`src/rtl/seg_pkg.sv`:
```
// Shared constants for the multiplexed seven-segment display driver:
// digit count, blank/off patterns and the active-low hex glyph table.
package seg_pkg;

  localparam int NUM_DIGITS = 8;

  localparam logic [6:0] SEG_BLANK = 7'h7F;
  localparam logic [7:0] AN_OFF    = 8'hFF;

  // Indexed by nibble value; bit0 = segment a ... bit6 = segment g, 0 = lit.
  localparam logic [6:0] HEX_SEG [16] = '{
    7'h40, 7'h79, 7'h24, 7'h30,
    7'h19, 7'h12, 7'h02, 7'h78,
    7'h00, 7'h10, 7'h08, 7'h03,
    7'h46, 7'h21, 7'h06, 7'h0E
  };

endpackage

```
`src/rtl/hex7seg.sv`:
```
// Combinational 4-bit to 7-segment (active-low) decoder driven by the
// shared glyph table.
module hex7seg
  import seg_pkg::*;
(
  input  logic [3:0] nib,
  output logic [6:0] seg
);

  assign seg = HEX_SEG[nib];

endmodule

```
`src/rtl/seg_display_driver.sv`:
```
// Multiplexed 8-digit hex display driver with frame-synchronous input
// snapshot, per-slot anode blanking gap and optional leading-zero blanking.
module seg_display_driver
  import seg_pkg::*;
#(
  parameter int REFRESH_DIV  = 100000,
  parameter int BLANK_CYCLES = 1000
) (
  input  logic        clk,
  input  logic        rst_n,
  input  logic [31:0] value_in,
  input  logic [14:0] pc_in,
  input  logic        show_pc,
  input  logic        blank_lz,
  output logic [6:0]  seg_n,
  output logic        dp_n,
  output logic [7:0]  an_n
);

  localparam int CNT_W = (REFRESH_DIV > 2) ? $clog2(REFRESH_DIV) : 1;
  localparam logic [CNT_W-1:0] CNT_LAST = CNT_W'(REFRESH_DIV - 1);
  localparam logic [31:0]      BLANK_U  = 32'(BLANK_CYCLES);
  localparam logic [2:0]       DIG_LAST = 3'(NUM_DIGITS - 1);

  logic [CNT_W-1:0] cnt;
  logic [2:0]       dig;
  logic [31:0]      shadow;
  logic             mode_q;
  logic             lz_q;

  logic             cnt_wrap;
  logic             frame_end;
  logic             in_gap;
  logic [3:0]       nib;
  logic [31:0]      upper;
  logic             lz_blank;
  logic [6:0]       seg_hex;

  logic [6:0]       seg_d;
  logic [7:0]       an_d;
  logic             dp_d;

  assign cnt_wrap  = (cnt == CNT_LAST);
  assign frame_end = cnt_wrap && (dig == DIG_LAST);
  assign in_gap    = (32'(cnt) < BLANK_U);

  always_ff @(posedge clk or negedge rst_n) begin
    if (!rst_n) begin
      cnt <= '0;
      dig <= '0;
    end else if (cnt_wrap) begin
      cnt <= '0;
      dig <= dig + 3'd1;
    end else begin
      cnt <= cnt + CNT_W'(1);
    end
  end

  // Inputs are captured only on the last cycle of digit 7 so a frame never tears.
  always_ff @(posedge clk or negedge rst_n) begin
    if (!rst_n) begin
      shadow <= '0;
      mode_q <= 1'b0;
      lz_q   <= 1'b0;
    end else if (frame_end) begin
      shadow <= show_pc ? {17'b0, pc_in} : value_in;
      mode_q <= show_pc;
      lz_q   <= blank_lz;
    end
  end

  assign nib      = shadow[{dig, 2'b00} +: 4];
  assign upper    = shadow >> {dig, 2'b00};
  // Digit 0 is exempt so an all-zero word still shows a single "0".
  assign lz_blank = lz_q && (dig != 3'd0) && (upper == 32'd0);

  hex7seg u_hex7seg (
    .nib (nib),
    .seg (seg_hex)
  );

  always_comb begin
    seg_d = SEG_BLANK;
    an_d  = AN_OFF;
    dp_d  = 1'b1;
    if (!in_gap) begin
      an_d  = ~(8'b1 << dig);
      seg_d = lz_blank ? SEG_BLANK : seg_hex;
      dp_d  = ~(mode_q && (dig == 3'd0));
    end
  end

  always_ff @(posedge clk or negedge rst_n) begin
    if (!rst_n) begin
      seg_n <= SEG_BLANK;
      an_n  <= AN_OFF;
      dp_n  <= 1'b1;
    end else begin
      seg_n <= seg_d;
      an_n  <= an_d;
      dp_n  <= dp_d;
    end
  end

endmodule

```
`config.mk`:
```
export PLATFORM = asap7
export DESIGN_NAME = seg_display_driver
export DESIGN_NICKNAME = d
export VERILOG_FILES = /design/src/rtl/seg_pkg.sv /design/src/rtl/hex7seg.sv /design/src/rtl/seg_display_driver.sv
export SDC_FILE = /design/constraint.sdc
export NUM_CORES = 1
export LEC_CHECK = 0
export ABC_AREA = 1
export BUFFER_PORTS_ARGS = -buffer_cell BUFx2_ASAP7_75t_R
export CAP_MARGIN = 0
export CORE_MARGIN = 2
export CORE_UTILIZATION = 34
export CORNER = TC
export CTS_CLUSTER_SIZE = 40
export DETAILED_ROUTE_END_ITERATION = 8
export PLACE_DENSITY = 0.52
export SYNTH_ARGS = -nofsm -noshare
export SYNTH_HDL_FRONTEND = slang
export SYNTH_SLANG_ARGS = --single-unit
```
`constraint.sdc`:
```
# times in ps, capacitances in fF
create_clock -name clk -period 300 [get_ports clk]
set_input_delay 0 -clock clk [delete_from_list [all_inputs] [get_ports clk]]
set_output_delay 0 -clock clk [all_outputs]
set_load 10 [all_outputs]
```
`asap7_excerpts/config.mk`:
```
# Excerpt of asap7/config.mk
# The design's config.mk overrides what is set with ?=.
export DONT_USE_CELLS          = *x1p*_ASAP7* *xp*_ASAP7*
export DONT_USE_CELLS          += SDF* ICG*
export MIN_ROUTING_LAYER       ?= M2
export MIN_CLK_ROUTING_LAYER   ?= M4
export MAX_ROUTING_LAYER       ?= M7
```
`asap7_excerpts/tech.lef`:
```
# Excerpt of asap7/lef/asap7_tech_1x_201209.lef
LAYER M2
  TYPE ROUTING ;
  DIRECTION HORIZONTAL ;
  WIDTH 0.018 ;
  PITCH 0.045 0.036 ;
END M2
LAYER M3
  TYPE ROUTING ;
  DIRECTION VERTICAL ;
  PITCH 0.036 ;
  WIDTH 0.018 ;
END M3
LAYER M4
  TYPE ROUTING ;
  DIRECTION HORIZONTAL ;
  PITCH 0.048 ;
  WIDTH 0.024 ;
END M4
LAYER M5
  TYPE ROUTING ;
  DIRECTION VERTICAL ;
  PITCH 0.048 ;
  WIDTH 0.024 ;
END M5
LAYER M6
  TYPE ROUTING ;
  DIRECTION HORIZONTAL ;
  PITCH 0.064 ;
  WIDTH 0.032 ;
END M6
LAYER M7
  TYPE ROUTING ;
  DIRECTION VERTICAL ;
  PITCH 0.064 ;
  WIDTH 0.032 ;
  TYPE ROUTING ;
  DIRECTION VERTICAL ;
END M7
# Excerpt of asap7/lef/asap7sc7p5t_28_R_1x_220121a.lef
SITE asap7sc7p5t
  CLASS CORE ;
  SIZE 0.054 BY 0.270 ;
END asap7sc7p5t
```
`asap7_excerpts/setRC.tcl`:
```
# Excerpt of asap7/setRC.tcl
# kohm/um and fF/um, for estimates until the routed wires are extracted.
set_layer_rc -layer M2 -resistance 4.62311E-02 -capacitance 1.84542E-01
set_layer_rc -layer M3 -resistance 3.63251E-02 -capacitance 1.53955E-01
set_layer_rc -layer M4 -resistance 2.03083E-02 -capacitance 1.89434E-01
set_layer_rc -layer M5 -resistance 1.93005E-02 -capacitance 1.71593E-01
set_layer_rc -layer M6 -resistance 1.18619E-02 -capacitance 1.76146E-01
set_layer_rc -layer M7 -resistance 1.25311E-02 -capacitance 1.47030E-01
set_wire_rc -signal -resistance 3.23151E-02 -capacitance 1.73323E-01
set_wire_rc -clock -resistance 5.13971E-02 -capacitance 1.44549E-01
```
`asap7_excerpts/cells.lib`:
```
/* An excerpt, not the whole library; the values are those that the flow read. Cells: for some kinds
   of gate, the type with the most total area after synthesis of the first run. It also covers part
   of the worst setup path after layout of the first run. Delay tables are given for some arcs of
   that path. All files have the units and conditions of the first. Everything else is left out. */
/* asap7/lib/NLDM/asap7sc7p5t_AO_RVT_TT_nldm_211120.lib.gz */
library (asap7sc7p5t_AO_RVT_TT_nldm_211120) {
  delay_model : table_lookup;
  capacitive_load_unit (1,ff);
  leakage_power_unit : "1pW";
  time_unit : "1ps";
  voltage_unit : "1V";
  nom_temperature : 25;
  nom_voltage : 0.7;
  operating_conditions (PVT_0P7V_25C) {
    process : 1;
    temperature : 25;
    voltage : 0.7;
  }
  cell (AOI21x1_ASAP7_75t_R) {
    area : 0.11664;
    leakage_power () {
      value : 126.959;
    }
    pin (Y) {
      direction : output;
      function : "(!A1 * !B) + (!A2 * !B)";
    }
    pin (A1) {
      direction : input;
      capacitance : 1.11252;
      rise_capacitance : 1.09883;
      fall_capacitance : 1.11252;
    }
    pin (A2) {
      direction : input;
      capacitance : 0.963289;
      rise_capacitance : 0.963289;
      fall_capacitance : 0.962465;
    }
    pin (B) {
      direction : input;
      capacitance : 1.13437;
      rise_capacitance : 1.13437;
      fall_capacitance : 1.1324;
    }
  }
}
/* asap7/lib/NLDM/asap7sc7p5t_OA_RVT_TT_nldm_211120.lib.gz */
library (asap7sc7p5t_OA_RVT_TT_nldm_211120) {
  cell (OAI21x1_ASAP7_75t_R) {
    area : 0.11664;
    leakage_power () {
      value : 140.085;
    }
    pin (Y) {
      direction : output;
      function : "(!A1 * !A2) + (!B)";
    }
    pin (A1) {
      direction : input;
      capacitance : 1.1124;
      rise_capacitance : 1.1124;
      fall_capacitance : 1.09705;
    }
    pin (A2) {
      direction : input;
      capacitance : 0.952497;
      rise_capacitance : 0.952497;
      fall_capacitance : 0.952422;
    }
    pin (B) {
      direction : input;
      capacitance : 1.25069;
      rise_capacitance : 1.24855;
      fall_capacitance : 1.25069;
    }
  }
}
/* asap7/lib/NLDM/asap7sc7p5t_SEQ_RVT_TT_nldm_220123.lib */
library (asap7sc7p5t_SEQ_RVT_TT_nldm_220123) {
  lu_table_template (delay_template_7x7) {
    variable_1 : input_net_transition;
    variable_2 : total_output_net_capacitance;
  }
  cell (DFFASRHQNx1_ASAP7_75t_R) {
    area : 0.37908;
    leakage_power () {
      value : 288.555;
    }
    pin (QN) {
      direction : output;
      function : "IQN";
      timing () {
        related_pin : "CLK";
        timing_sense : non_unate;
        timing_type : rising_edge;
        cell_fall (delay_template_7x7) {
          index_1 ("5, 10, 20, 40, 80, 160, 320");
          index_2 ("0.72, 1.44, 2.88, 5.76, 11.52, 23.04, 46.08");
          values ( \
            "52.3163, 58.133, 67.2161, 80.6453, 102.26, 141.037, 216.121", \
            "54.0278, 59.8579, 68.9454, 82.3745, 103.994, 142.767, 217.848", \
            "57.3852, 63.2169, 72.3062, 85.7377, 107.359, 146.133, 221.215", \
            "63.0432, 68.8819, 77.9739, 91.4094, 113.046, 151.79, 226.828", \
            "71.2421, 77.1001, 86.1947, 99.6339, 121.274, 160.028, 235.072", \
            "82.509, 88.3227, 97.4044, 110.844, 132.466, 171.227, 246.26", \
            "97.6352, 103.419, 112.47, 125.896, 147.549, 186.348, 261.403" \
          );
        }
      }
    }
    pin (CLK) {
      direction : input;
      capacitance : 0.462899;
      rise_capacitance : 0.462899;
      fall_capacitance : 0.461096;
    }
    pin (D) {
      direction : input;
      capacitance : 0.561679;
      rise_capacitance : 0.561679;
      fall_capacitance : 0.558755;
    }
    pin (RESETN) {
      direction : input;
      capacitance : 0.73979;
      rise_capacitance : 0.73979;
      fall_capacitance : 0.737324;
    }
    pin (SETN) {
      direction : input;
      capacitance : 1.07945;
      rise_capacitance : 1.07724;
      fall_capacitance : 1.07945;
    }
    ff (IQN,IQNN) {
      clear : "!SETN";
      clocked_on : "CLK";
      next_state : "!D";
      preset : "!RESETN";
    }
  }
}
/* asap7/lib/NLDM/asap7sc7p5t_SIMPLE_RVT_TT_nldm_211120.lib.gz */
library (asap7sc7p5t_SIMPLE_RVT_TT_nldm_211120) {
  lu_table_template (delay_template_7x7_x1) {
    variable_1 : input_net_transition;
    variable_2 : total_output_net_capacitance;
  }
  cell (NAND2x1_ASAP7_75t_R) {
    area : 0.08748;
    leakage_power () {
      value : 91.2355;
    }
    pin (Y) {
      direction : output;
      function : "(!A) + (!B)";
    }
    pin (A) {
      direction : input;
      capacitance : 0.990183;
      rise_capacitance : 0.990183;
      fall_capacitance : 0.953971;
    }
    pin (B) {
      direction : input;
      capacitance : 0.990331;
      rise_capacitance : 0.988843;
      fall_capacitance : 0.990331;
    }
  }
  cell (NOR2x1_ASAP7_75t_R) {
    area : 0.08748;
    leakage_power () {
      value : 82.0628;
    }
    pin (Y) {
      direction : output;
      function : "(!A * !B)";
    }
    pin (A) {
      direction : input;
      capacitance : 1.00136;
      rise_capacitance : 0.963743;
      fall_capacitance : 1.00136;
    }
    pin (B) {
      direction : input;
      capacitance : 1.01718;
      rise_capacitance : 1.01718;
      fall_capacitance : 1.01471;
    }
  }
  cell (NOR2x2_ASAP7_75t_R) {
    area : 0.1458;
    pin (Y) {
      direction : output;
      function : "(!A * !B)";
      timing () {
        related_pin : "B";
        timing_sense : negative_unate;
        timing_type : combinational;
        cell_rise (delay_template_7x7_x1) {
          index_1 ("5, 10, 20, 40, 80, 160, 320");
          index_2 ("1.44, 2.88, 5.76, 11.52, 23.04, 46.08, 92.16");
          values ( \
            "8.34589, 11.2507, 17.0118, 28.2723, 50.7796, 95.738, 185.601", \
            "9.89096, 12.8734, 18.6496, 29.9308, 52.5435, 97.4514, 187.264", \
            "12.4282, 16.01, 21.7877, 33.1574, 55.6265, 100.49, 190.381", \
            "15.8227, 20.4957, 27.949, 39.6375, 62.1807, 107.256, 196.874", \
            "20.1114, 26.5314, 36.6688, 52.0416, 75.9927, 120.925, 210.315", \
            "25.5267, 34.1195, 47.5992, 68.4126, 100.217, 147.987, 238.288", \
            "32.1251, 43.3743, 61.5303, 89.5269, 132.023, 196.224, 293.337" \
          );
        }
      }
    }
    pin (A) {
      direction : input;
      capacitance : 1.93079;
      rise_capacitance : 1.86264;
      fall_capacitance : 1.93079;
    }
    pin (B) {
      direction : input;
      capacitance : 2.05083;
      rise_capacitance : 2.05083;
      fall_capacitance : 2.04352;
    }
  }
}
```
* Word-level counts from Yosys, hierarchy flattened *
Memory sizes are Yosys's and may differ from the RTL's.
Index checks and enable logic that the tools add are counted.

storage, ports and cells
  flip-flop bits (word level) = 70
  ROM bits = 112
  memories = 1

memories
  name              words  bits a word  read ports  clocked after memory_dff  write ports  line           RTL
  (name not given)  16     7            1           0                         0            hex7seg.sv:10  assign seg = HEX_SEG[nib];

cells by class
  shift-type cells = 3
  reductions and logical operators = 7
  eq/ne operators = 2
  bitwise gates (word level) = 3
  multiplexer cells = 8
  $lt $le $gt $ge = 2
  add/subtract/negate cells = 2

operators by type and width
  cell                                                                    number
  32-bit zero test                                                        1
  32-bit 2-to-1 mux                                                       1
  32-bit by 6-bit variable part select with 4-bit output                  1
  32-bit by 5-bit >> shifter with 32-bit output                           1
  7-bit 2-to-1 mux                                                        4
  17-bit by 1-bit adder with 17-bit output, second input constant         1
  17-bit == test, second input constant                                   1
  17-bit by 10-bit < comparator with 1-bit output, second input constant  1
  17-bit 2-to-1 mux                                                       1
  8-bit 2-to-1 mux                                                        1
  8-bit NOT                                                               1
  1-bit by 3-bit << shifter with 8-bit output, first input constant       1
  5-bit >= comparator, second input constant                              1
  4-bit NOT with 5-bit output                                             1
  1-bit logical AND                                                       4
  3-bit by 1-bit adder with 3-bit output, second input constant           1
  3-bit == test, second input constant                                    1
  3-bit zero test                                                         1
  3-bit nonzero test                                                      1
  1-bit 2-to-1 mux                                                        1
  1-bit NOT                                                               1

* Longest topological paths before layout *
Gate-level depths: netlist of the first run.

  word-level depth = 7
  depth in mapped cells = 13
  depth with buffers taken out = 11

* Cells and area by module *
From an unflattened synthesis of the first run, not the netlist that was laid out.

second synthesis, totals
  cells, all modules = 539
  area total of the unflattened synthesis = 72.317 µm²

modules (own cells, without submodules)
  module              instances  seq. area each (µm²)  cells each  area an instance (µm²)
  seg_display_driver  1          26.536                501         67.841
  hex7seg             1          0.000                 38          4.476

* Worst setup path before layout of the first run *
OpenSTA, ideal clock, no wires.

  path kind = reg-to-reg
  from = register cnt[0]
  to = register cnt[14]
  buffers on the path = 0
  slack = -5.5 ps
  stages on the path, launching flop included = 11
  setup time = 18.9 ps
  arrival time = 286.7 ps
  path through = DFFASRHQNx1 > NOR2x1 > NAND2x1 > NOR2x1 > NAND2x1 > NOR2x1 > NAND2x1 > NOR2x1 > NAND2x1 > NOR2x1 > XOR2x2

between the ends
  cells in the longest elaborated chain, start to end = 2
  elaborated cells on any way between the ends = 3
  those cells by class = add/sub (1); eq/ne (1); mux (1)

RTL lines
  element                                                                            line                                                RTL
  from (decl)                                                                        seg_display_driver.sv:25                            logic [CNT_W-1:0] cnt;
  from (signal assigned)                                                             seg_display_driver.sv:55                            cnt <= cnt + CNT_W'(1);
  17-bit by 1-bit adder with 17-bit output / 17-bit == test (equally long branches)  seg_display_driver.sv:55, seg_display_driver.sv:43
  17-bit 2-to-1 mux (*)                                                              seg_display_driver.sv:51                            end else if (cnt_wrap) begin

Every way passes the cells marked *; elsewhere a longest branch is shown, timed or not.
A chain may end at the register's enable or synchronous reset.

* Worst setup path in the final report of the first run *
  from = register dig[0]
  to = register seg_n[4]

between the ends
  cells in the longest elaborated chain, start to end = 7
  elaborated cells on any way between the ends = 12
  those cells by class = shift (2); mux (4); bitwise (1); reduce/logical (4); memory (1)

RTL lines
  element                                                 line                      RTL
  from (decl)                                             seg_display_driver.sv:26  logic [2:0] dig;
  from (signal assigned)                                  seg_display_driver.sv:53  dig <= dig + 3'd1;
  32-bit by 6-bit variable part select with 4-bit output  seg_display_driver.sv:72  assign nib = shadow[{dig, 2'b00} +: 4];
  4-bit NOT with 5-bit output (implied by the code)       hex7seg.sv:10
  memory 16 x 7 bit                                       --
  7-bit 2-to-1 mux (implied by the code) (2 in a row)     hex7seg.sv:10
  7-bit 2-to-1 mux (*)                                    seg_display_driver.sv:88  seg_d = lz_blank ? SEG_BLANK : seg_hex;
  7-bit 2-to-1 mux (*)                                    seg_display_driver.sv:86  if (!in_gap) begin
  named net seg_d[4]                                      seg_display_driver.sv:39  logic [6:0] seg_d;
  to (signal assigned)                                    seg_display_driver.sv:99  seg_n <= seg_d;
  to (decl)                                               seg_display_driver.sv:15  output logic [6:0] seg_n,

The timed path passes the listed nets; every way through them passes the cells marked *. The select of a mux whose other input is x is not followed.

* The excerpt's cells in the synthesized netlist of the first run *
cells by type
  cell type         number  area of all instances (µm²)
  DFFASRHQNx1       70      26.536
  NAND2x1           76      6.648
  OAI21x1           47      5.482
  NOR2x1            60      5.249
  AOI21x1           35      4.082
  NOR2x2            5       0.729
  other types (27)  221     19.945
  total             514     68.672

* Worst setup path after layout of the first run, arc by arc *
Loads are pin plus wire capacitance. Wire resistance can move a delay away from a plain table lookup.

start of the path
  path kind = reg-to-reg
  clock arrival at the launching flip-flop = 63.1 ps

arc by arc
  cell type    timing arc  transitions   input wire delay (ps)  input transition (ps)  fanout  output load (fF)  cell delay (ps)
  DFFASRHQNx1  CLK -> QN   rise -> fall  0.0                    22.2                   1       1.23              62.1
  BUFx6f       A -> Y      fall -> fall  0.1                    25.6                   6       15.11             30.7
  INVx11       A -> Y      fall -> rise  1.0                    23.4                   18      25.01             18.8
  NOR2x2       B -> Y      rise -> fall  3.6                    30.5                   1       1.13              12.9
  OAI21x1      A1 -> Y     fall -> rise  0.1                    17.5                   2       2.23              20.2
  AOI21x1      A1 -> Y     rise -> fall  0.3                    27.9                   1       2.15              19.0
  NOR2x2       B -> Y      fall -> rise  0.2                    22.5                   4       5.42              21.7
  INVx4        A -> Y      rise -> fall  0.4                    30.7                   3       4.82              13.9
  NOR2x2       B -> Y      fall -> rise  0.4                    16.5                   2       1.72              12.2
  NAND2x1      A -> Y      rise -> fall  0.1                    14.6                   1       1.15              11.0
  OAI21x1      A1 -> Y     fall -> rise  0.1                    12.9                   1       1.97              17.8
  NAND2x2      A -> Y      rise -> fall  0.1                    25.5                   6       7.37              20.7
  NAND2x1      B -> Y      fall -> rise  0.6                    30.5                   1       0.68              15.4

end of the path
  arrival time = 346.4 ps
  required time = 344.7 ps
  slack = -1.7 ps

==> results.py, run 1 <==
metrics = {
    "run_status": {
        "outcome": "finished, violations left",
        "violations": "setup timing",
    },
    "sta": {
        "min_period_ps": 301.7,
        "setup_ws_ps": -1.673,
        "rsz0062_at_grt": "true",
        "finalSetupTns_ps": -6.468,
        "slew_headroom_pct": 59.24,
        "fin_worst_skew_ps": 5.276,
        "finalSetupViolCount": 5,
        "fin_crit_sh_pct": 100.6,
        "fmax_mhz": 3315,
        "hold_viol": 0,
        "worst_pin_slew_ps": 130.4,
        "slew_violations": 0,
    },
    "critical_path": {
        "path_max_fanout": 18,
        "path_common_cell": "NOR2x2",
        "crit_slowest_cell": "DFFASRHQNx1",
        "criticalPathCategory": "flop to flop",
        "critical_path_required_ps": 345,
        "worstPathArrival_ps": 346,
        "reg2reg_slack_ps": -2,
        "crit_family": "simple AND/OR/NAND/NOR gates",
        "rr_worst_depth": 12,
        "r2r_start": "dig[0]",
        "crit_chain": "BUFx6f, INVx11, NOR2x2, OAI21x1, AOI21x1, NOR2x2, INVx4, NOR2x2, NAND2x1, OAI21x1, NAND2x2, NAND2x1",
        "startpoint": "dig[0]",
        "critPathBufInv": 3,
        "rr_endpoint": "seg_n[4]",
        "cp-end-kind": "flop",
        "cp-start-kind": "flop",
        "slowest_delay_ps": 62,
    },
    "yosys": {
        "syn_area_um2": 68.67,
        "synth_top_area_share_pct": 38.64,
        "syn_area_per_cell_um2": 0.1336,
        "yosysWarningCount": 1,
        "seq_area_frac_synth_pct": 38.64,
        "synth_seq_cells": 70,
        "synthDistinctLibCells": 33,
        "synth_cells": 514,
        "yosysTopAreaCell": "DFFASRHQNx1",
        "synth_area_leaders": "DFFASRHQNx1, NAND2x1, OAI21x1",
    },
    "detailed_routing": {
        "drt_iter0_markers": 104,
        "m2Wirelength_um": 642,
        "detail-route-antenna-nets": 0,
        "drt-pass1-iter-count": 3,
        "m3WireLength_um": 730,
        "via_per_inst": 5.652,
        "drt_drc_violations_left": 0,
        "num_vias": 5307,
        "wl_per_cell_um": 1.624,
        "wirelength_um": 1525,
        "wl_m4_um": 98,
    },
    "worst_hold_path": {
        "hp-start": "value_in[8]",
        "worst_hold_path.endpoint": "shadow[8]",
        "hold_depth": 6,
        "worstHoldPathType": "primary input to flop",
    },
    "cts": {
        "cts_tree": "built",
        "clk_pin_slew_ps": 25,
        "cts_htree_levels": 3,
        "insertion_delay_ps": 65,
        "cts.sinks": 70,
        "cts_buffer_depth": 2,
        "cts_buffers": 9,
        "root_buffer": "BUFx4",
    },
    "placed_design": {
        "port_buffers": 66,
        "dp_cells": 787,
        "dp_hpwl_um": 1181,
        "place.gp.congestion": 0.5560,
    },
    "floorplan": {
        "die_y_um": 18.21,
        "pin_count": 67,
        "die_area_um2": 331.6,
        "chipWidth_um": 18.21,
        "initial_utilization_pct": 34.57,
        "rows": 52,
        "core_region_area_um2": 198.6,
    },
    "global_route": {
        "grt-ovfl-total": 0,
        "grt_pass1_wl_um": 2540,
        "grt_pass1_vias": 5304,
        "grt_max_degree": 47,
        "grt.total_usage_pct": 5.875,
    },
    "cells_and_area": {
        "diodes": 0,
        "final_cells": 939,
        "syn_to_final_growth_pct": 39.47,
        "final_cell_mix": "BUFx2, NAND2x1, DFFASRHQNx1, TIEHIx1, BUFx3",
        "nFillCells": 1063,
        "fin_util_pct": 48.22,
        "final_nets": 881,
        "final_common_cell": "BUFx2",
        "drive_above_1_share_pct": 41.44,
    },
    "power_and_ir_drop": {
        "power_density_nw_per_um2": 5284,
        "irDropWorstVdd_mv": 1.835,
        "p_int_mw": 0.3565,
        "clockPowerShare_pct": 40.4,
        "net-switching-power_mw": 0.1495,
        "swShare_pct": 29.54,
        "pwr-share-seq_pct": 42.1,
        "combPwrFrac_pct": 17.5,
        "leakagePower_nw": 88.18,
    },
    "run": {
        "cap_violations": 0,
    },
}
## layout make-up
class | instances | area [µm²] | area share, %
Timing Repair Buffer | 258 | 20.97 | 21.89
Tap cell | 104 | 3.033 | 3.166
Clock buffer | 13 | 1.575 | 1.644
Multi-Input combinational cell | 360 | 37.34 | 38.99
Tie cell | 70 | 3.062 | 3.197
Sequential cell | 70 | 26.54 | 27.71
Inverter | 61 | 2.974 | 3.105
Clock inverter | 3 | 0.2916 | 0.3045
## repair_timing
action                                  4_1_cts  5_1_grt
hold endpoints to repair                     57        1
endpoints found under the setup margin        8       22
setup buffers                                 9        8
resized for setup                            21        4
pin swaps                                    14        8
gates cloned                                  3        0
hold buffers                                115        1
## state kept, by name (all words and copies together) (netlist names)
register / flops
lz_q: 1
shadow: 32
cnt: 17
seg_n: 7
dp_n: 1
dig: 3
mode_q: 1
an_n: 8
## kinds of logic after synthesis
| family | Yosys count | share of synthesized area [%] |
|---|---|---|
| AND/OR/NAND/NOR | 220 | 30.79 |
| XOR/XNOR | 11 | 2.569 |
| other | 1 | 0.06369 |
| flip-flops | 70 | 38.64 |
| buffers and inverters | 83 | 7.771 |
| AO/OA/AOI/OAI | 129 | 20.17 |
## worst min-delay path: cells and delay by family
kind / cells / cell delay [ps]
compound gates: 2 / 19
buf+inv: 4 / 67
## metal layers
metal / up-vias / global-route usage (%) / share of wire, %
M3: 189 / 11.54 / 48
M2: 2875 / 13.43 / 42
M7: - / 0 / 0
M6: 0 / 0 / 0
M5: 0 / 1.930 / 3.5
M4: 36 / 1.791 / 6.4
M1: 2207 / - / -
## worst max-delay path by stage
stage / depth (start not counted) / to / slack, ps
floorplan: 10 / cnt[14] / -6
global placement: 11 / seg_n[0] / -18
detailed placement: 10 / seg_n[3] / -21
CTS: 11 / seg_n[3] / -3
global route: 12 / seg_n[0] / -16
finish: 12 / seg_n[4] / -2
## synth_stat cells, drive strengths merged
cell       instances
NOR2              65
AND4               2
OAI21             47
AND3              11
DFFASRHQN         70
TIEHI              1
AND2              30
NOR3               2
XOR2              11
OA21               2
INV               61
BUF               22
OR2                2
NAND3             13
AOI22              1
AND5               4
OR3                9
AOI21             35
NAND2             81
AO21              43
AOI211             1
OR4                1
## power groups by stage
stage	Clock [mW]	Sequential, mW	Combinational [mW]
6_report	0.205	0.213	0.0885
5_1_grt	0.218	0.213	0.0942
4_1_cts	0.210	0.213	0.0883
3_5_place_dp	0	0.219	0.0632
3_3_place_gp	0	0.219	0.0628
2_1_floorplan	0	0.219	0.0387
## per-stage QoR
| stage | hold WS, ps | setup slack, ps | instance area, µm² | total power [mW] |
|---|---|---|---|---|
| CTS | 0.3022 | -3.259 | 94.87 | 0.5109 |
| global placement | 23.77 | -17.74 | 82.48 | 0.2823 |
| floorplan | -26.67 | -5.548 | 71.75 | 0.2580 |
| finish | 3.443 | -1.673 | 95.78 | 0.5061 |
| global route | 1.072 | -15.70 | 95.78 | 0.5256 |
| detailed placement | 24.43 | -20.78 | 82.48 | 0.2827 |
Power figures use the tool's default switching activity.
==> run 2: changes to the inputs <==
ABC_CLOCK_PERIOD_IN_PS = 300   (was default)
CELL_PAD_IN_SITES_DETAIL_PLACEMENT = 0   (was default)
CELL_PAD_IN_SITES_GLOBAL_PLACEMENT = 1   (was default)
GPL_ROUTABILITY_DRIVEN = 0   (was default)
PLACE_DENSITY = 0.63   (was 0.52)
==> run 2 against run 1 <==
- the run still ends with setup timing unresolved
- register-to-register slack got worse by 5 ps
- non-clock buffer count increased by 1
- via count increased by 1.9%
- worst hold slack got worse by 0.59 ps
- maximum frequency decreased by 1.5%
- wire length increased by 4.9%
- power decreased by 0.73%
- count of clock-buffer cells in the layout decreased by 2
- worst setup slack got worse by 4.6 ps
- highest routed layer unchanged
==> results.py, run 2 (same netlist as run 1, synthesis figures left out) <==
metrics = {
    "run_status": {
        "outcome": "finished, violations left",
        "violations": "setup timing",
    },
    "detailed_routing": {
        "wirelength_um": 1600,
        "m2Wirelength_um": 658,
        "drt_drc_violations_left": 0,
        "num_vias": 5408,
        "drt_iter0_markers": 64,
        "via_per_inst": 5.753,
        "wl_per_cell_um": 1.702,
        "wl_m4_um": 110,
        "top_layer_used": "M5",
        "detail-route-antenna-nets": 0,
        "m3WireLength_um": 786,
        "drt-pass1-iter-count": 4,
    },
    "worst_hold_path": {
        "worstHoldPathType": "primary input to flop",
    },
    "cells_and_area": {
        "final_cell_mix": "BUFx2, NAND2x1, DFFASRHQNx1, TIEHIx1, BUFx3",
        "fin_area_um2": 96.05,
        "diodes": 0,
        "final_nets": 882,
        "largest_reg_flops": 32,
        "nFillCells": 1099,
        "largest_register": "shadow",
        "final_cells": 940,
        "final_common_cell": "BUFx2",
        "syn_to_final_growth_pct": 39.87,
        "reg_top3": "shadow x32, cnt x17, an_n x8",
        "drive_above_1_share_pct": 41.63,
    },
    "cts": {
        "cts_buffer_depth": 2,
        "cts_buffers": 9,
        "cts_tree": "built",
        "cts_htree_levels": 3,
        "root_buffer": "BUFx4",
        "clk_pin_slew_ps": 24,
        "insertion_delay_ps": 65,
        "cts.sinks": 70,
    },
    "sta": {
        "worst_pin_slew_ps": 112.3,
        "min_period_ps": 306.3,
        "fin_worst_skew_ps": 4.798,
        "slew_violations": 0,
        "setup_ws_ps": -6.275,
        "hold_ws_ps": 2.854,
        "fin_crit_sh_pct": 102.1,
        "fmax_mhz": 3265,
        "rsz0062_at_grt": "true",
        "slew_headroom_pct": 64.90,
        "hold_viol": 0,
        "finalSetupViolCount": 6,
    },
    "global_route": {
        "grt_pass1_vias": 5263,
        "grt_max_degree": 40,
        "grt-ovfl-total": 0,
        "grt.total_usage_pct": 6.011,
        "grt_pass1_wl_um": 2561,
    },
    "critical_path": {
        "cp-start-kind": "flop",
        "reg2reg_slack_ps": -6,
        "criticalPathCategory": "flop to flop",
        "worstPathArrival_ps": 352,
        "critical_path_required_ps": 346,
        "cp-end-kind": "flop",
        "critPathCapture": "seg_n[4]",
        "r2r_start": "dig[0]",
        "path_max_fanout": 9,
        "rr_worst_depth": 12,
        "rr_endpoint": "seg_n[4]",
        "startpoint": "dig[0]",
    },
    "power_and_ir_drop": {
        "power_density_nw_per_um2": 5230,
        "leakagePower_nw": 87.70,
        "power.total_mw": 0.5024,
        "irDropWorstVdd_mv": 1.812,
    },
    "floorplan": {
        "initial_utilization_pct": 34.57,
        "pin_count": 67,
        "die_y_um": 18.21,
        "core_region_area_um2": 198.6,
        "chipWidth_um": 18.21,
        "rows": 52,
        "die_area_um2": 331.6,
    },
    "placed_design": {
        "postPlaceCellArea_um2": 82.92,
        "place_ws_ps": -23.41,
        "dp_hpwl_um": 1204,
        "dp_cells": 792,
        "port_buffers": 66,
    },
    "run": {
        "cap_violations": 0,
    },
}
run 2: routing by layer:
| layer | vias up | global-route usage (%) |
|---|---|---|
| M5 | 0 | 1.745 |
| M6 | 0 | 0 |
| M1 | 2208 | - |
| M4 | 31 | 1.886 |
| M7 | - | 0 |
| M2 | 2959 | 13.45 |
| M3 | 210 | 12.18 |
run 2: power breakdown:
| part | internal, mW | switching [mW] |
|---|---|---|
| registers | 0.210 | 0.00285 |
| logic | 0.0456 | 0.0445 |
| clock network | 0.0884 | 0.111 |
| total | 0.344 | 0.158 |
run 2: area by class of cell:
type,instances,area (µm²),area share [%]
tie cells,70,3.062,3.188
flip-flops and latches,70,26.54,27.63
repair buffers,259,20.97,21.83
multi-input cells,360,37.47,39.01
clock inverters,5,0.6853,0.7134
well taps,104,3.033,3.157
clock buffers,11,1.298,1.351
inverters,61,3.003,3.127
run 2: how the worst min path moves through the flow:
stage / startpoint / endpoint / slack (ps) / depth (start not counted)
finish: pc_in[4] / shadow[4] / 3 / 6
detailed placement: blank_lz / lz_q / 24 / 3
floorplan: rst_n / an_n[0] / -27 / 0
CTS: pc_in[4] / shadow[4] / 0.3 / 6
global route: pc_in[4] / shadow[4] / 0.2 / 6
global placement: blank_lz / lz_q / 23 / 3
run 2: stage by stage:
stage / util [%] / setup TNS (ps)
3_5_place_dp: 41.74 / -268.4
2_1_floorplan: - / -5.548
4_1_cts: 47.60 / -14.94
5_1_grt: 48.36 / -103.1
6_report: 48.36 / -31.12
3_3_place_gp: 41.74 / -146.5
run 2: timing repair:
item                                    in CTS  in global routing
gates resized for setup                     15                 15
setup buffers                                6                  7
hold buffers                               116                  0
gates cloned                                 1                  2
hold endpoints to repair                    64                  0
pin swaps                                   14                 14
endpoints found under the setup margin      39                 24
run 2: worst max-delay path: stages, from the launching register on:
cell         delay (ps)
DFFASRHQNx1          62
BUFx6f               27
BUFx12f              22
NOR2x1               15
OAI21x1              18
AOI21x1              18
NOR2x2               25
INVx4                15
NOR2x2               13
NAND2x1              11
OAI21x1              18
NAND2x2              21
NAND2x1              16
==> run 3: changes to the inputs <==
==> constraint.sdc (replaced) <==
# times in ps, capacitances in fF
create_clock -name clk -period 300 [get_ports clk]
set_input_delay 30 -clock clk [delete_from_list [all_inputs] [get_ports clk]]
set_output_delay 30 -clock clk [all_outputs]
set_load 10 [all_outputs]
==> run 3 against run 2 <==
- the run still ends with setup timing unresolved
- final cell count down 8.7%
- global-route usage down 0.30 points
- critical path depth down 1
- largest cell class unchanged
- highest routed layer unchanged
==> results.py, run 3 (same netlist as run 1, synthesis figures left out) <==
metrics = {
    "critical_path": {
        "reg2reg_slack_ps": -3,
        "criticalPathCategory": "flop to flop",
        "worstPathArrival_ps": 350,
        "cp-start-kind": "flop",
        "path_max_fanout": 5,
        "critical_path_required_ps": 347,
        "rr_worst_depth": 11,
        "cp-end-kind": "flop",
        "rr_endpoint": "seg_n[3]",
        "r2r_start": "dig[0]",
    },
    "sta": {
        "min_period_ps": 303.3,
        "slew_violations": 0,
        "hold_viol": 0,
        "finalSetupTns_ps": -8.330,
        "rsz0062_at_grt": "true",
        "worst_pin_slew_ps": 120.6,
        "slew_headroom_pct": 62.30,
        "hold_ws_ps": 3.880,
        "fin_crit_sh_pct": 101.1,
        "fin_worst_skew_ps": 4.854,
        "finalSetupViolCount": 5,
        "fmax_mhz": 3298,
        "setup_ws_ps": -3.258,
    },
    "cells_and_area": {
        "fin_area_um2": 90.15,
        "final_nets": 801,
        "fin_util_pct": 45.38,
        "drive_above_1_share_pct": 35.68,
        "diodes": 0,
        "largest_reg_flops": 32,
        "syn_to_final_growth_pct": 31.27,
        "reg_top3": "shadow x32, cnt x17, an_n x8",
        "final_cell_mix": "BUFx2, NAND2x1, DFFASRHQNx1, TIEHIx1, BUFx3",
        "largest_register": "shadow",
        "final_common_cell": "BUFx2",
    },
    "detailed_routing": {
        "num_vias": 5007,
        "drt_iter0_markers": 45,
        "drt-pass1-iter-count": 3,
        "drt_drc_violations_left": 0,
        "wirelength_um": 1509,
        "wl_per_cell_um": 1.759,
        "via_per_inst": 5.836,
        "detail-route-antenna-nets": 0,
    },
    "worst_hold_path": {
        "hold_depth": 4,
        "worstHoldPathType": "primary input to flop",
        "hp-start": "value_in[27]",
        "worst_hold_path.endpoint": "shadow[27]",
    },
    "cts": {
        "cts_htree_levels": 3,
        "clk_pin_slew_ps": 25,
        "cts_tree": "built",
        "cts.sinks": 70,
        "insertion_delay_ps": 64,
        "cts_buffers": 9,
        "root_buffer": "BUFx4",
        "cts_buffer_depth": 2,
    },
    "placed_design": {
        "dp_hpwl_um": 1217,
        "port_buffers": 66,
        "postPlaceCellArea_um2": 83.09,
    },
    "floorplan": {
        "core_region_area_um2": 198.6,
        "die_y_um": 18.21,
        "initial_utilization_pct": 34.57,
        "pin_count": 67,
        "chipWidth_um": 18.21,
        "rows": 52,
        "die_area_um2": 331.6,
    },
    "global_route": {
        "grt_pass1_vias": 4826,
        "grt_max_degree": 49,
        "grt-ovfl-total": 0,
        "grt_pass1_wl_um": 2408,
        "grt.total_usage_pct": 5.711,
    },
    "run_status": {
        "outcome": "finished, violations left",
        "violations": "setup timing",
    },
    "power_and_ir_drop": {
        "power_density_nw_per_um2": 5270,
        "leakagePower_nw": 82.78,
        "irDropWorstVdd_mv": 1.787,
    },
    "run": {
        "cap_violations": 0,
    },
}
[run 3: worst max-delay path, stage by stage (launching register included)]
cell and delay, ps:
DFFASRHQNx1 63, BUFx6f 30, BUFx12f 23, NOR2x2 13, OAI21x1 14, AOI21x1 24
NOR2x2 24, OAI21x1 30, OAI21x1 19, NOR2x1 15, NOR2x1 12, NAND2x1 13
[run 3: worst max-delay path by stage]
stage          slack, ps   start       end  depth (start not counted)
2_1_floorplan         -6  cnt[0]   cnt[14]                         10
3_3_place_gp         -18  dig[0]  seg_n[3]                         11
3_5_place_dp         -24  dig[0]  seg_n[3]                         10
4_1_cts               -3  cnt[0]   cnt[14]                         10
5_1_grt              -17  dig[0]  seg_n[4]                         12
6_report              -3  dig[0]  seg_n[3]                         11
[run 3: per-stage QoR]
step                total power [mW]  setup slack, ps  instances
floorplan                     0.2580           -5.548        583
global placement              0.2830           -17.73        794
detailed placement            0.2833           -24.19        794
CTS                           0.4797           -2.574        850
global route                  0.4942           -17.11        858
finish                        0.4751           -3.258        858
[run 3: report_power, final]
group          switching [mW]  leakage (nW)  internal [mW]  total [mW]
clock network           0.104          2.05         0.0859       0.190
logic                  0.0398          68.0         0.0323      0.0721
registers             0.00290          12.7          0.210       0.213
total                   0.147          82.8          0.328       0.475
[run 3: area by class of cell]
| cell class | instances | area (µm²) |
|---|---|---|
| Tie cell | 70 | 3.062 |
| Timing Repair Buffer | 178 | 15.25 |
| Multi-Input combinational cell | 360 | 37.59 |
| Inverter | 61 | 3.018 |
| Clock buffer | 11 | 1.298 |
| Fill cell | 1095 | 108.5 |
| Tap cell | 104 | 3.033 |
| Sequential cell | 70 | 26.54 |
| Clock inverter | 4 | 0.3645 |
[run 3: routing by layer]
layer / share of wire [%] / wire (µm) / global-route usage [%]
M7: 0 / 0 / 0
M6: 0 / 0 / 0
M5: 2.8 / 42 / 1.721
M4: 6.8 / 102 / 1.970
M3: 48 / 727 / 11.28
M2: 42 / 638 / 12.90
[run 3: what timing repair did]
action / 4_1_cts / 5_1_grt
gates cloned: 2 / 0
gates resized for setup: 24 / 11
pin swaps: 14 / 15
hold buffers: 28 / 4
setup buffers: 11 / 5
hold endpoints to repair: 22 / 4
setup endpoints to repair: 39 / 43
